## src/rtl/pong_pkg.sv

```systemverilog
// rtl/pong_pkg.sv - shared Pong geometry, derived limits and game state encoding
//
// Purpose: the one source of screen and object geometry. The game engine and
// the renderer both import it, so the two always agree on sizes and positions.
// Ports: none (package).
package pong_pkg;

  // Screen and object geometry (pixels)
  localparam int SCREEN_W      = 640;
  localparam int SCREEN_H      = 480;
  localparam int BALL_SIZE     = 10;
  localparam int PADDLE_WIDTH  = 10;
  localparam int PADDLE_HEIGHT = 60;
  localparam int PADDLEL_X     = 3;
  localparam int PADDLER_X     = 630;

  // Derived limits
  localparam int PADDLE_Y_MAX   = SCREEN_H - PADDLE_HEIGHT;        // 420
  localparam int BALL_Y_MAX     = SCREEN_H - BALL_SIZE;            // 470
  localparam int BALL_X_CENTRE  = (SCREEN_W - BALL_SIZE) / 2;      // 315
  localparam int BALL_Y_CENTRE  = (SCREEN_H - BALL_SIZE) / 2;      // 235
  localparam int PADDLE_Y_RESET = (SCREEN_H - PADDLE_HEIGHT) / 2;  // 210

  // Ball x positions that sit flush against each paddle face
  localparam int PADDLEL_HIT_X  = PADDLEL_X + PADDLE_WIDTH;        // 13
  localparam int PADDLER_HIT_X  = PADDLER_X - BALL_SIZE;           // 620

  typedef enum logic [1:0] {
    IDLE  = 2'd0,
    SERVE = 2'd1,
    PLAY  = 2'd2,
    OVER  = 2'd3
  } pong_state_e;

endpackage

```

## src/rtl/pong_paddle.sv

```systemverilog
// rtl/pong_paddle.sv - one paddle: saturating per-frame move clamped to 0..420
//
// Purpose: holds a paddle's top y and steps it by SPEED on each enabled tick.
// Ports:
//   clk, rst_n : clock, asynchronous active-low reset
//   tick_i     : advance enable (one cycle per accepted frame tick)
//   up_i, dn_i : move request; both or neither means hold
//   y_o        : registered top of the paddle
module pong_paddle
  import pong_pkg::*;
#(
  parameter int SPEED = 6
) (
  input  logic       clk,
  input  logic       rst_n,
  input  logic       tick_i,
  input  logic       up_i,
  input  logic       dn_i,
  output logic [9:0] y_o
);

  localparam logic [9:0] SPD   = 10'(SPEED);
  localparam logic [9:0] Y_MAX = 10'(PADDLE_Y_MAX);
  localparam logic [9:0] Y_RST = 10'(PADDLE_Y_RESET);

  logic [9:0] y_q, y_d;

  always_comb begin
    y_d = y_q;
    if (tick_i && up_i && !dn_i) begin
      y_d = (y_q < SPD) ? 10'd0 : y_q - SPD;
    end else if (tick_i && dn_i && !up_i) begin
      // Compare before adding so the sum can never pass the clamp.
      y_d = (y_q > Y_MAX - SPD) ? Y_MAX : y_q + SPD;
    end
  end

  always_ff @(posedge clk or negedge rst_n) begin
    if (!rst_n) y_q <= Y_RST;
    else        y_q <= y_d;
  end

  assign y_o = y_q;

endmodule

```

## src/rtl/pong_game_state.sv

```systemverilog
// rtl/pong_game_state.sv - frame-rate Pong engine: ball, paddles, scores, win flags
//
// Purpose: advances the game once per frame_tick; every output is a register,
// so the renderer sees values that are stable for a whole frame.
// Optional feature: define PONG_RIGHT_AI_EN to drive the right paddle from the
// ball position instead of btnR_up/btnR_dn.
// Ports:
//   clk, rst_n              : clock, asynchronous active-low reset
//   frame_tick              : one pulse per frame (vblank start)
//   start                   : starts a game from IDLE or OVER
//   btnL_up/dn, btnR_up/dn  : player buttons, synchronised, level-sensitive
//   ball_x, ball_y          : top-left of the 10x10 ball
//   paddleL_y, paddleR_y    : top of each 60-pixel paddle
//   scoreL, scoreR          : points
//   game_over, left_win, right_win : end-of-game flags
module pong_game_state
  import pong_pkg::*;
#(
  parameter int BALL_SPEED   = 4,
  parameter int PADDLE_SPEED = 6,
  parameter int WIN_SCORE    = 5,
  parameter int SERVE_FRAMES = 60
) (
  input  logic       clk,
  input  logic       rst_n,
  input  logic       frame_tick,
  input  logic       start,
  input  logic       btnL_up,
  input  logic       btnL_dn,
  input  logic       btnR_up,
  input  logic       btnR_dn,
  output logic [9:0] ball_x,
  output logic [9:0] ball_y,
  output logic [9:0] paddleL_y,
  output logic [9:0] paddleR_y,
  output logic [2:0] scoreL,
  output logic [2:0] scoreR,
  output logic       game_over,
  output logic       left_win,
  output logic       right_win
);

  localparam int CNT_W = $clog2(SERVE_FRAMES + 1);

  // Every coordinate sum below stays under 1024, so 10 bits are enough.
  localparam logic [9:0] BS       = 10'(BALL_SPEED);
  localparam logic [9:0] BSIZE    = 10'(BALL_SIZE);
  localparam logic [9:0] PH       = 10'(PADDLE_HEIGHT);
  localparam logic [9:0] BY_MAX   = 10'(BALL_Y_MAX);
  localparam logic [9:0] X_CTR    = 10'(BALL_X_CENTRE);
  localparam logic [9:0] Y_CTR    = 10'(BALL_Y_CENTRE);
  localparam logic [9:0] L_HIT    = 10'(PADDLEL_HIT_X);
  localparam logic [9:0] R_HIT    = 10'(PADDLER_HIT_X);
  localparam logic [9:0] R_FACE   = 10'(PADDLER_X);
  localparam logic [2:0] WIN3     = 3'(WIN_SCORE);
  localparam logic [CNT_W-1:0] SERVE_LOAD = CNT_W'(SERVE_FRAMES);

  pong_state_e      state_q, state_d;
  logic [CNT_W-1:0] cnt_q, cnt_d;
  logic [9:0]       ball_x_q, ball_x_d, ball_y_q, ball_y_d;
  logic             dir_r_q, dir_r_d;   // 1: moving right
  logic             dir_d_q, dir_d_d;   // 1: moving down
  logic [2:0]       score_l_q, score_l_d, score_r_q, score_r_d;
  logic             over_q, over_d, lwin_q, lwin_d, rwin_q, rwin_d;

  logic       start_ok, tick_en;
  logic       r_up, r_dn;
  logic [9:0] pad_l, pad_r;

  // An accepted start swallows a coincident tick, paddles included.
  assign start_ok = start && (state_q == IDLE || state_q == OVER);
  assign tick_en  = frame_tick && !start_ok;

`ifdef PONG_RIGHT_AI_EN
  logic       unused_btn_r;
  logic [9:0] ball_ctr, pad_r_ctr;
  assign unused_btn_r = btnR_up ^ btnR_dn;
  assign ball_ctr     = ball_y_q + (BSIZE >> 1);
  assign pad_r_ctr    = pad_r + (PH >> 1);
  assign r_up         = ball_ctr < pad_r_ctr;
  assign r_dn         = ball_ctr > pad_r_ctr;
`else
  assign r_up = btnR_up;
  assign r_dn = btnR_dn;
`endif

  pong_paddle #(.SPEED(PADDLE_SPEED)) u_paddle_l (
    .clk    (clk),
    .rst_n  (rst_n),
    .tick_i (tick_en),
    .up_i   (btnL_up),
    .dn_i   (btnL_dn),
    .y_o    (pad_l)
  );

  pong_paddle #(.SPEED(PADDLE_SPEED)) u_paddle_r (
    .clk    (clk),
    .rst_n  (rst_n),
    .tick_i (tick_en),
    .up_i   (r_up),
    .dn_i   (r_dn),
    .y_o    (pad_r)
  );

  logic [9:0] nx, ny;
  logic       ndr, ndd, ovl_l, ovl_r, pt_l, pt_r;

  always_comb begin
    state_d   = state_q;
    cnt_d     = cnt_q;
    ball_x_d  = ball_x_q;
    ball_y_d  = ball_y_q;
    dir_r_d   = dir_r_q;
    dir_d_d   = dir_d_q;
    score_l_d = score_l_q;
    score_r_d = score_r_q;
    over_d    = over_q;
    lwin_d    = lwin_q;
    rwin_d    = rwin_q;

    // Candidate ball move, from this frame's registered ball and paddles.
    ny  = ball_y_q;
    ndd = dir_d_q;
    if (dir_d_q) begin
      if (ball_y_q + BS > BY_MAX) begin
        ny  = BY_MAX;
        ndd = 1'b0;
      end else begin
        ny = ball_y_q + BS;
      end
    end else begin
      if (ball_y_q < BS) begin
        ny  = 10'd0;
        ndd = 1'b1;
      end else begin
        ny = ball_y_q - BS;
      end
    end

    ovl_l = (ball_y_q + BSIZE > pad_l) && (ball_y_q < pad_l + PH);
    ovl_r = (ball_y_q + BSIZE > pad_r) && (ball_y_q < pad_r + PH);

    nx   = ball_x_q;
    ndr  = dir_r_q;
    pt_l = 1'b0;
    pt_r = 1'b0;
    // Hit test comes first so a ball the paddle can reach never scores.
    if (!dir_r_q) begin
      if (ball_x_q < L_HIT + BS && ovl_l) begin
        nx  = L_HIT;
        ndr = 1'b1;
      end else if (ball_x_q < BS) begin
        pt_r = 1'b1;
      end else begin
        nx = ball_x_q - BS;
      end
    end else begin
      if (ball_x_q + BSIZE + BS > R_FACE && ovl_r) begin
        nx  = R_HIT;
        ndr = 1'b0;
      end else if (ball_x_q + BS > R_FACE) begin
        pt_l = 1'b1;
      end else begin
        nx = ball_x_q + BS;
      end
    end

    if (start_ok) begin
      state_d   = SERVE;
      cnt_d     = SERVE_LOAD;
      ball_x_d  = X_CTR;
      ball_y_d  = Y_CTR;
      dir_r_d   = 1'b1;
      dir_d_d   = 1'b1;
      score_l_d = 3'd0;
      score_r_d = 3'd0;
      over_d    = 1'b0;
      lwin_d    = 1'b0;
      rwin_d    = 1'b0;
    end else if (frame_tick) begin
      unique case (state_q)
        SERVE: begin
          cnt_d = cnt_q - 1'b1;
          if (cnt_q == CNT_W'(1)) state_d = PLAY;
        end
        PLAY: begin
          if (pt_l || pt_r) begin
            if (pt_l) score_l_d = score_l_q + 3'd1;
            else      score_r_d = score_r_q + 3'd1;
            if ((pt_l && score_l_q + 3'd1 == WIN3) ||
                (pt_r && score_r_q + 3'd1 == WIN3)) begin
              // Ball stays where it was when the deciding point was lost.
              state_d = OVER;
              over_d  = 1'b1;
              lwin_d  = pt_l;
              rwin_d  = pt_r;
            end else begin
              // Serve toward whoever conceded.
              state_d  = SERVE;
              cnt_d    = SERVE_LOAD;
              ball_x_d = X_CTR;
              ball_y_d = Y_CTR;
              dir_r_d  = pt_l;
              dir_d_d  = 1'b1;
            end
          end else begin
            ball_x_d = nx;
            ball_y_d = ny;
            dir_r_d  = ndr;
            dir_d_d  = ndd;
          end
        end
        default: ;
      endcase
    end
  end

  always_ff @(posedge clk or negedge rst_n) begin
    if (!rst_n) begin
      state_q   <= IDLE;
      cnt_q     <= '0;
      ball_x_q  <= X_CTR;
      ball_y_q  <= Y_CTR;
      dir_r_q   <= 1'b1;
      dir_d_q   <= 1'b1;
      score_l_q <= 3'd0;
      score_r_q <= 3'd0;
      over_q    <= 1'b0;
      lwin_q    <= 1'b0;
      rwin_q    <= 1'b0;
    end else begin
      state_q   <= state_d;
      cnt_q     <= cnt_d;
      ball_x_q  <= ball_x_d;
      ball_y_q  <= ball_y_d;
      dir_r_q   <= dir_r_d;
      dir_d_q   <= dir_d_d;
      score_l_q <= score_l_d;
      score_r_q <= score_r_d;
      over_q    <= over_d;
      lwin_q    <= lwin_d;
      rwin_q    <= rwin_d;
    end
  end

  assign ball_x    = ball_x_q;
  assign ball_y    = ball_y_q;
  assign paddleL_y = pad_l;
  assign paddleR_y = pad_r;
  assign scoreL    = score_l_q;
  assign scoreR    = score_r_q;
  assign game_over = over_q;
  assign left_win  = lwin_q;
  assign right_win = rwin_q;

endmodule

```

## config.mk

```make
export PLATFORM = ihp-sg13g2
export DESIGN_NAME = pong_game_state
export DESIGN_NICKNAME = d
export VERILOG_FILES = /design/src/rtl/pong_pkg.sv /design/src/rtl/pong_paddle.sv /design/src/rtl/pong_game_state.sv
export SDC_FILE = /design/constraint.sdc
export NUM_CORES = 1
export LEC_CHECK = 0
export BUFFER_PORTS_ARGS = -buffer_cell sg13g2_buf_2
export CAP_MARGIN = 20
export CELL_PAD_IN_SITES_DETAIL_PLACEMENT = 1
export CELL_PAD_IN_SITES_GLOBAL_PLACEMENT = 2
export CORE_ASPECT_RATIO = 1.25
export CORE_MARGIN = 24
export CORE_UTILIZATION = 41
export CTS_CLUSTER_DIAMETER = 40
export DETAILED_ROUTE_END_ITERATION = 7
export HOLD_SLACK_MARGIN = 0.02
export PLACE_DENSITY_LB_ADDON = 0.1
export SETUP_SLACK_MARGIN = 0.4
export SLEW_MARGIN = 20
export SYNTH_ARGS = -nofsm -noshare
export SYNTH_HDL_FRONTEND = slang
export SYNTH_SLANG_ARGS = --single-unit
```

## constraint.sdc

```tcl
create_clock -name clk -period 3.74 [get_ports clk]
set_input_delay 1.122 -clock clk [delete_from_list [all_inputs] [get_ports clk]]
set_output_delay 1.122 -clock clk [all_outputs]
set_load 0.01 [all_outputs]
```

==> results list, run 1 <==
- Maximum frequency from static timing analysis: 339 MHz
* Areal power density over the cells: 335 nW/um2
- The analysis attributes to cell leakage a power of 794 nW.
- Initial cell density of the core: 42.3%
* Post-CTS sizing: 0
* Status: finished with violations
* Sinks on Clock Net: 57
- Count of inserted antenna diode cells: 0
- After clock tree synthesis, the clock-pin slew on the worst setup and hold paths is 0.03 ns.
* Flop and latch count out of synthesis: 57
- R2R Setup Slk: 0.79 ns
- For this run, the number of Yosys warnings is 1.
- Measured slew at the worst slew-check pin: 0.473 ns
- Routability-driven placement finished with a final weighted congestion of 0.495.
* Ratio of cells with drive above 1 in the final layout: 8.87%
- Layout fillers: 1898
- Multi-input combinational cell area: 6660 um2
- Hold crit path type: register to register
- Sum of routed wire length over all layers: 29500 um
- Global-route total usage across every layer: 9.16%
* Routed wire length per instance: 31.2 um
* Worst Hold End: game_over
- The initial antenna violation count came to 0.
* Area grow syn2layout: 9.53%
- Net switching is 38.3% of the power.
* Maximum buffer depth of the clock tree: 2
* Horizontal die dimension: 192 um
* RSZ-0062 raised after global routing: no
- A synthesized cell averages 12.0 um2.
- The most critical setup path has its startpoint at ball_y[4].
- Combinational logic burns 44.8% of the power.
* Post-place setup slack: 0.866 ns
- Pin count of the biggest net entering global routing: 17
* Switch Pwr: 0.00148 W
- Max-fanout violation count: 1
- Latest clock arrival within the worst-skew pair: 0.30 ns
- The tool flagged a number of max-cap violations equal to 0.
- The floorplan step defined a die boundary enclosing 43600 um2.
- Number of I/O port buffers: 54
* Worst EP arrival: 3.09 ns
- The number of slew-limit violations in the final report is 0.
- The worst path uses 78.9% of the clock period.
- Internal power component: 0.00239 W
* Register area: 2790 um2
- Top fanout value on the critical path: 8
- Buffers inserted to repair hold after CTS numbered 0.
- Count of mapped cells out of synthesis: 883
- The worst register-to-register path begins at ball_y[4].
* Total global routing overflow: 0
* Part of the power in registers: 31.7%
- Buffers inserted during clock tree synthesis total 17.
* Sequential fraction of the synthesis area: 26.4%
- Antenna Nets Post-Route: 0
- Initial drt markers: 479
* Final-stage net count: 950
- Setup violations remaining at the end of the flow were counted as 0.
- Across the routed clock network, the largest skew measured is 0.00763 ns.
- The H-tree was split into 4 levels.
* Std-Cell Rows: 46
* Residual DRC: 0
- Clock tree from TritonCTS: built
* Violated checks: fanout limit
- The worst register-to-register path has a depth of 14.
- The cell sitting at the root of the clock tree is a sg13g2_buf_8.
- Wire length of the first global-routing pass: 46300 um
- Number of well taps: 0
* Required time of the worst setup path: 3.88 ns
- Worst ir drop on vdd: 5760 uV
- Critical path type: register to register
- The first detailed-routing pass ran for 5 iterations.
- Summed over all nets, the half-perimeter wirelength after detailed placement is 23400 um.
- Via Count: 6631
- In this run the vertical extent of the chip is 227 um.
- Worst R2R End: ball_y[4]
- Once the clock tree was built, the setup fixing pass inserted 0 buffers.
* Unique cell type count in the Yosys netlist: 36
- Min-Delay Path Depth: 2
- The worst setup path is captured at a register.
- The synthesized netlist occupies a cell area of 10600 um2.
- Share of power burned in the clock network: 23.5%
* Startpoint type of the worst setup path: register
* Sum of negative setup slack: 0 ns
- The via count of the first global-routing pass came to 6758.
- For this run, the share of the core covered by cells in the final layout is 46.4%.
* DR vias/cell: 7.00
- In this run the tightest slew margin relative to its limit is 81.2%.
- In this run the count of I/O pins placed on the die edge is 57.
- Final worst setup slack: 0.790 ns
* Post-layout power: 0.00387 W
* Final critical delay including setup and external delays: 2.95 ns
* Floorplan core area: 25000 um2
- The number of hold-slack violations in the final timing report was 0.
- In this run the most critical hold path is launched from game_over.
## worst max path at each step
stage / cells past startpoint / end / slack [ns]
finish: 14 / ball_y[4] / 0.79
detailed placement: 14 / ball_y[4] / 0.87
global route: 14 / ball_y[4] / 0.58
global placement: 14 / ball_y[4] / 1.01
floorplan: 11 / u_paddle_r.y_o[2] / 1.31
CTS: 14 / ball_y[2] / 0.83
## layer usage
metal   global-route usage (%)  vias up  wire length [um]
Metal4                   0.133        0              1080
Metal1                       -     3226                 -
Metal5                       0        -                 0
Metal2                    24.8     3225             16400
Metal3                    13.1      180             12000
## critical path, stage by stage, from the launching register on
cell,delay (ns)
sg13g2_dfrbpq_1,0.24
sg13g2_buf_1,0.20
sg13g2_nand2b_1,0.12
sg13g2_a21oi_2,0.19
sg13g2_buf_1,0.21
sg13g2_a21oi_1,0.10
sg13g2_nor4_1,0.17
sg13g2_nor3_1,0.11
sg13g2_a221oi_1,0.17
sg13g2_and2_1,0.23
sg13g2_a21oi_1,0.18
sg13g2_buf_1,0.20
sg13g2_nor4_2,0.43
sg13g2_nand2b_1,0.16
sg13g2_o21ai_1,0.09
## through the flow
step	hold WS (ns)	cell area [um2]	cells
5_1_grt	0.317	11600	947
3_5_place_dp	0.294	10800	923
4_1_cts	0.303	11600	947
3_3_place_gp	0.290	10800	923
2_1_floorplan	0.268	10600	884
6_report	0.298	11600	947
## sequential cells by signal, indices dropped and copies added, names as in the netlist, 2 cells and up
name            cells
scoreL              3
scoreR              3
ball_y             10
cnt_q               6
u_paddle_r.y_o      9
state_q             2
ball_x             10
u_paddle_l.y_o      9
## cell usage in the layout (no fill, tap or decap), types with 2 or more instances in the layout
| master | Yosys | layout |
|---|---|---|
| sg13g2_a21o_1 | 21 | 21 |
| sg13g2_a21oi_1 | 75 | 75 |
| sg13g2_a21oi_2 | 5 | 5 |
| sg13g2_a221oi_1 | 27 | 27 |
| sg13g2_a22oi_1 | 39 | 39 |
| sg13g2_and2_1 | 29 | 29 |
| sg13g2_and3_1 | 7 | 7 |
| sg13g2_buf_1 | 47 | 71 |
| sg13g2_buf_16 | 0 | 16 |
| sg13g2_buf_2 | 26 | 54 |
| sg13g2_dfrbpq_1 | 57 | 57 |
| sg13g2_inv_1 | 56 | 63 |
| sg13g2_mux2_1 | 13 | 13 |
| sg13g2_mux4_1 | 2 | 2 |
| sg13g2_nand2_1 | 86 | 86 |
| sg13g2_nand2b_1 | 33 | 33 |
| sg13g2_nand3_1 | 38 | 38 |
| sg13g2_nand3b_1 | 10 | 10 |
| sg13g2_nand4_1 | 6 | 6 |
| sg13g2_nor2_1 | 70 | 70 |
| sg13g2_nor2_2 | 3 | 3 |
| sg13g2_nor2b_1 | 27 | 27 |
| sg13g2_nor3_1 | 29 | 29 |
| sg13g2_nor3_2 | 2 | 2 |
| sg13g2_nor4_1 | 7 | 7 |
| sg13g2_o21ai_1 | 115 | 115 |
| sg13g2_or2_1 | 10 | 10 |
| sg13g2_or3_1 | 3 | 3 |
| sg13g2_tielo | 1 | 2 |
| sg13g2_xnor2_1 | 18 | 18 |
| sg13g2_xor2_1 | 4 | 4 |
## cell type report
class	count	area share, %
flip-flops and latches	57	24.1
repair buffers	125	8.69
clock inverters	7	0.329
multi-input cells	682	57.6
tie cells	2	0.125
inverters	57	2.70
clock buffers	17	6.48
## cell usage after synthesis
| cell type | instances | area, um2 |
|---|---|---|
| sg13g2_a21o_1 | 21 | 267 |
| sg13g2_a21oi_1 | 75 | 680 |
| sg13g2_a21oi_2 | 5 | 72.6 |
| sg13g2_a221oi_1 | 27 | 392 |
| sg13g2_a22oi_1 | 39 | 423 |
| sg13g2_and2_1 | 29 | 263 |
| sg13g2_and3_1 | 7 | 88.9 |
| sg13g2_and4_1 | 1 | 14.5 |
| sg13g2_buf_1 | 47 | 341 |
| sg13g2_buf_2 | 26 | 236 |
| sg13g2_buf_4 | 10 | 145 |
| sg13g2_buf_8 | 3 | 70.8 |
| sg13g2_dfrbpq_1 | 57 | 2790 |
| sg13g2_inv_1 | 56 | 305 |
| sg13g2_inv_2 | 1 | 7.26 |
| sg13g2_mux2_1 | 13 | 236 |
| sg13g2_mux4_1 | 2 | 76.2 |
| sg13g2_nand2_1 | 86 | 624 |
| sg13g2_nand2b_1 | 33 | 299 |
| sg13g2_nand2b_2 | 1 | 14.5 |
| sg13g2_nand3_1 | 38 | 345 |
| sg13g2_nand3b_1 | 10 | 127 |
| sg13g2_nand4_1 | 6 | 65.3 |
| sg13g2_nor2_1 | 70 | 508 |
| sg13g2_nor2_2 | 3 | 32.7 |
| sg13g2_nor2b_1 | 27 | 245 |
| sg13g2_nor3_1 | 29 | 263 |
| sg13g2_nor3_2 | 2 | 32.7 |
| sg13g2_nor4_1 | 7 | 76.2 |
| sg13g2_nor4_2 | 1 | 21.8 |
| sg13g2_o21ai_1 | 115 | 1040 |
| sg13g2_or2_1 | 10 | 90.7 |
| sg13g2_or3_1 | 3 | 38.1 |
| sg13g2_tielo | 1 | 7.26 |
| sg13g2_xnor2_1 | 18 | 261 |
| sg13g2_xor2_1 | 4 | 58.1 |
## cell families (layout without fill, tap and decap cells)
kind of cell | Yosys count | count (layout) | share of synthesized area [%]
AND/OR/NAND/NOR | 363 | 363 | 29.8
AO/OA/AOI/OAI | 282 | 282 | 27.2
buffers and inverters | 143 | 206 | 10.5
flip-flops | 57 | 57 | 26.4
XOR/XNOR | 22 | 22 | 3.02
multiplexers | 15 | 15 | 2.95
other | 1 | 2 | 0.0687
## power by group through the flow
stage	clock (W)	sequential, W	combinational [W]
final	0.000909	0.00123	0.00174
after global routing	0.000947	0.00125	0.00193
after CTS	0.000918	0.00123	0.00173
after detailed placement	0	0.00124	0.00171
after global placement	0	0.00123	0.00166
after floorplan	0	0.00114	0.00132
Power figures use the tool's default switching activity.
==> inputs of run 2 (changes only) <==
--- a/config.mk
+++ b/config.mk
@@ -11,7 +11,7 @@
 export CELL_PAD_IN_SITES_GLOBAL_PLACEMENT = 2
 export CORE_ASPECT_RATIO = 1.25
 export CORE_MARGIN = 24
-export CORE_UTILIZATION = 41
+export CORE_UTILIZATION = 38
 export CTS_CLUSTER_DIAMETER = 40
 export DETAILED_ROUTE_END_ITERATION = 7
 export HOLD_SLACK_MARGIN = 0.02
==> constraint.sdc (replaced) <==
create_clock -name clk -period 3 [get_ports clk]
set_input_delay 0.9 -clock clk [delete_from_list [all_inputs] [get_ports clk]]
set_output_delay 0.9 -clock clk [all_outputs]
set_load 0.01 [all_outputs]
==> run 2 against run 1 <==
The run still ends with fanout limit unresolved. Worst hold slack worse by 0.011 ns. Sequential share of layout area is 0.47 points lower. Clock power is 24% higher. Power is 26% higher. Critical path type unchanged. Critical endpoint is now ball_y[6]. Largest cell class unchanged.
==> results list, run 2 (same netlist as run 1, synthesis figures left out) <==
* Status: finished with violations
* Violated checks: fanout limit
* DR vias/cell: 6.95 (-0.68%)
- Final critical delay including setup and external delays: 2.50 ns (-0.445 ns)
* Sinks on Clock Net: 57 (unchanged)
- Wire length of the first global-routing pass: 46700 um (+0.84%)
- Clock skew after layout: 0.0229 ns (+0.0153 ns)
- The core box area was 27000 um2 (+8.2%).
* Metal3 wirelength from detailed routing: 12400 um (+2.9%)
- The min-delay analysis places its worst path in the category register to register.
- The max-fanout violation count is 1 (unchanged).
* Metal4 WL: 1050 um (-2.9%)
* Antenna Nets Post-Route: 0 (unchanged)
* Final slew viol count: 0 (unchanged)
* Final core utilization: 43.7% (-2.6 points)
- Leakage: 913 nW (+15%)
- Compared with the post-synthesis result, the final layout area differs by 11.7%.
- The global router's overall resource usage was 8.75% (-0.41 points).
* Ratio of cells with drive above 1 in the final layout: 10.9% (+2.0 points)
- The achievable frequency came to 399 MHz (+18%).
- Total global routing overflow: 0 (unchanged)
- The effective utilization at floorplan came to 39.1% (-3.2 points).
* Multi-input combinational cell area: 6690 um2 (+0.38%)
- Std-Cell Rows: 48 (+4.3%)
* Most common cell after layout, fill and taps aside: sg13g2_o21ai_1
* Final setup violation count: 0 (unchanged)
* Maximum buffer depth of the clock tree: 2 (unchanged)
- Antenna violations before repair: 0 (unchanged)
- Vias in the first global route: 6693 (-0.96%)
- The largest net degree at the start of global routing was 17 (unchanged).
- Required time of the worst setup path: 3.19 ns (-0.69 ns)
- Critical path type: register to register
- Drt pass-1 iters: 5 (unchanged)
- The data arrival time of the worst path was 2.70 ns (-0.39 ns).
- The sum of routed wire segments on Metal2 was 16900 um (+3.4%).
- The slew of the pin with the lowest slew margin is 0.374 ns (-0.0982 ns).
- The worst-skew pair later-pin latency is 0.31 ns (about the same).
* Element type at the critical path end: register
- The floorplan die width came to 197 um (+2.9%).
* RSZ-0062 raised after global routing: no
- HPWL reported at the end of detailed placement: 24300 um (+3.7%)
- Count of endpoints failing hold in the final timing report: 0 (unchanged)
* Vertical extent of the die: 234 um (+3.1%)
* Area of the die: 46200 um2 (+6.0%)
- Clock-pin slew reported for the worst setup and hold paths after clock tree synthesis: 0.03 ns (about the same)
* Clock tree from TritonCTS: built
- Residual DRC: 0 (unchanged)
- Count of hold buffers inserted by post-cts repair: 0 (unchanged)
- The setup TNS after final layout came to 0 ns (unchanged).
* Layout fillers: 2046 (+7.8%)
* Hold WS: 0.287 ns (-0.0112 ns)
- Final std cell area, no fill: 11800 um2 (+2.0%)
- Number of well taps: 0 (unchanged)
- Sum of routed wire length over all layers: 30400 um (+3.0%)
- The post-detailed-route wirelength per cell came to 31.5 um (+0.94%).
* Areal power density over the cells: 412 nW/um2 (+23%)
- The cell area reported after detailed placement was 10800 um2 (+0.59%).
* Count of inserted antenna diode cells: 0 (unchanged)
* Max-cap violations: 0 (unchanged)
- The number of DRC markers in iteration 0 is 526 (+9.8%).
- The area of all sequential standard cells is 2790 um2 (unchanged).
- The maximum fanout along the worst path was 8 (unchanged).
- The TritonCTS buffer count is 17 (unchanged).
- Final-stage net count: 969 (+2.0%)
- The worst slew slack as a fraction of its limit is 85.1% (+3.9 points).
* Startpoint type of the worst setup path: register
* Commonest non-fill, non-tap cells in the layout: 115 x sg13g2_o21ai_1, 84 x sg13g2_nand2_1, 74 x sg13g2_a21oi_1, 74 x sg13g2_buf_1, 70 x sg13g2_nor2_1
* CTS Root Cell: sg13g2_buf_8
- In this run the top signal layer used is Metal5.
- The maximum vdd ir drop is 6390 uV (+11%).
- The total number of H-tree levels came to 4 (unchanged).
- The last weighted congestion value of the routability-driven placer was 0.485 (-2.1%).
* Via Count: 6718 (+1.3%)
* Number of I/O port buffers: 54 (unchanged)
* Boundary pin count: 57 (unchanged)
- Final period utilization: 83.5% (+4.6 points)
run 2: cell count changes in the layout (fill, tap and decap cells not counted), sizes merged:
cell,previous run,this run
buf,142,161
run 2: per-layer routing:
metal   up-vias  track usage, %
Metal1     3271               -
Metal4        4          0.0960
Metal2     3256            23.8
Metal3      187            12.4
Metal5        -               0
run 2: power breakdown:
| part | switching, W | total, W | internal, W |
|---|---|---|---|
| registers | 0.000199 | 0.00153 | 0.00133 |
| clock network | 0.000327 | 0.00113 | 0.000805 |
| logic | 0.00134 | 0.00220 | 0.000855 |
| total | 0.00187 | 0.00486 | 0.00299 |
run 2: timing repair:
item                                    CTS  global route
gates resized for setup                   0            11
endpoints found under the hold margin     0             0
pin swaps                                 2             4
endpoints found under the setup margin    3            27
setup buffers                             1            10
run 2: final timing paths:
path | from | to | slack, ns | cells after the start
setup reg to reg | u_paddle_l.y_o[3] | ball_y[6] | 0.50 | 14
min in group asynchronous | rst_n | ball_x[6] | 0.88 | 1
hold / removal | game_over | game_over | 0.29 | 2
hold reg to reg | game_over | game_over | 0.29 | 2
max in group asynchronous | rst_n | u_paddle_r.y_o[8] | 1.40 | 4
setup / recovery | u_paddle_l.y_o[3] | ball_y[6] | 0.50 | 14
run 2: worst max-delay path: stages (launching register included):
cell	delay (ns)
sg13g2_dfrbpq_1	0.20
sg13g2_buf_1	0.17
sg13g2_nor2_2	0.20
sg13g2_a21oi_2	0.16
sg13g2_xnor2_1	0.13
sg13g2_a22oi_1	0.15
sg13g2_a21oi_1	0.15
sg13g2_a221oi_1	0.19
sg13g2_buf_2	0.13
sg13g2_a21oi_2	0.09
sg13g2_a21o_1	0.20
sg13g2_a21o_2	0.20
sg13g2_nand2_2	0.09
sg13g2_buf_2	0.16
sg13g2_mux2_1	0.18
run 2: cell type report:
class	count	area share (%)
inverter	57	2.64
tie	2	0.123
sequential	57	23.7
clock inverter	7	0.323
timing repair buffer	144	10.3
multi-input combinational	682	56.6
clock buffer	17	6.35
run 2: per-stage QoR:
stage | std cells | setup slack [ns] | total power (W)
final | 966 | 0.495 | 0.00486
after global routing | 966 | 0.365 | 0.00518
after CTS | 956 | 0.426 | 0.00487
after detailed placement | 931 | 0.365 | 0.00371
after global placement | 931 | 0.415 | 0.00364
after floorplan | 884 | 0.789 | 0.00307
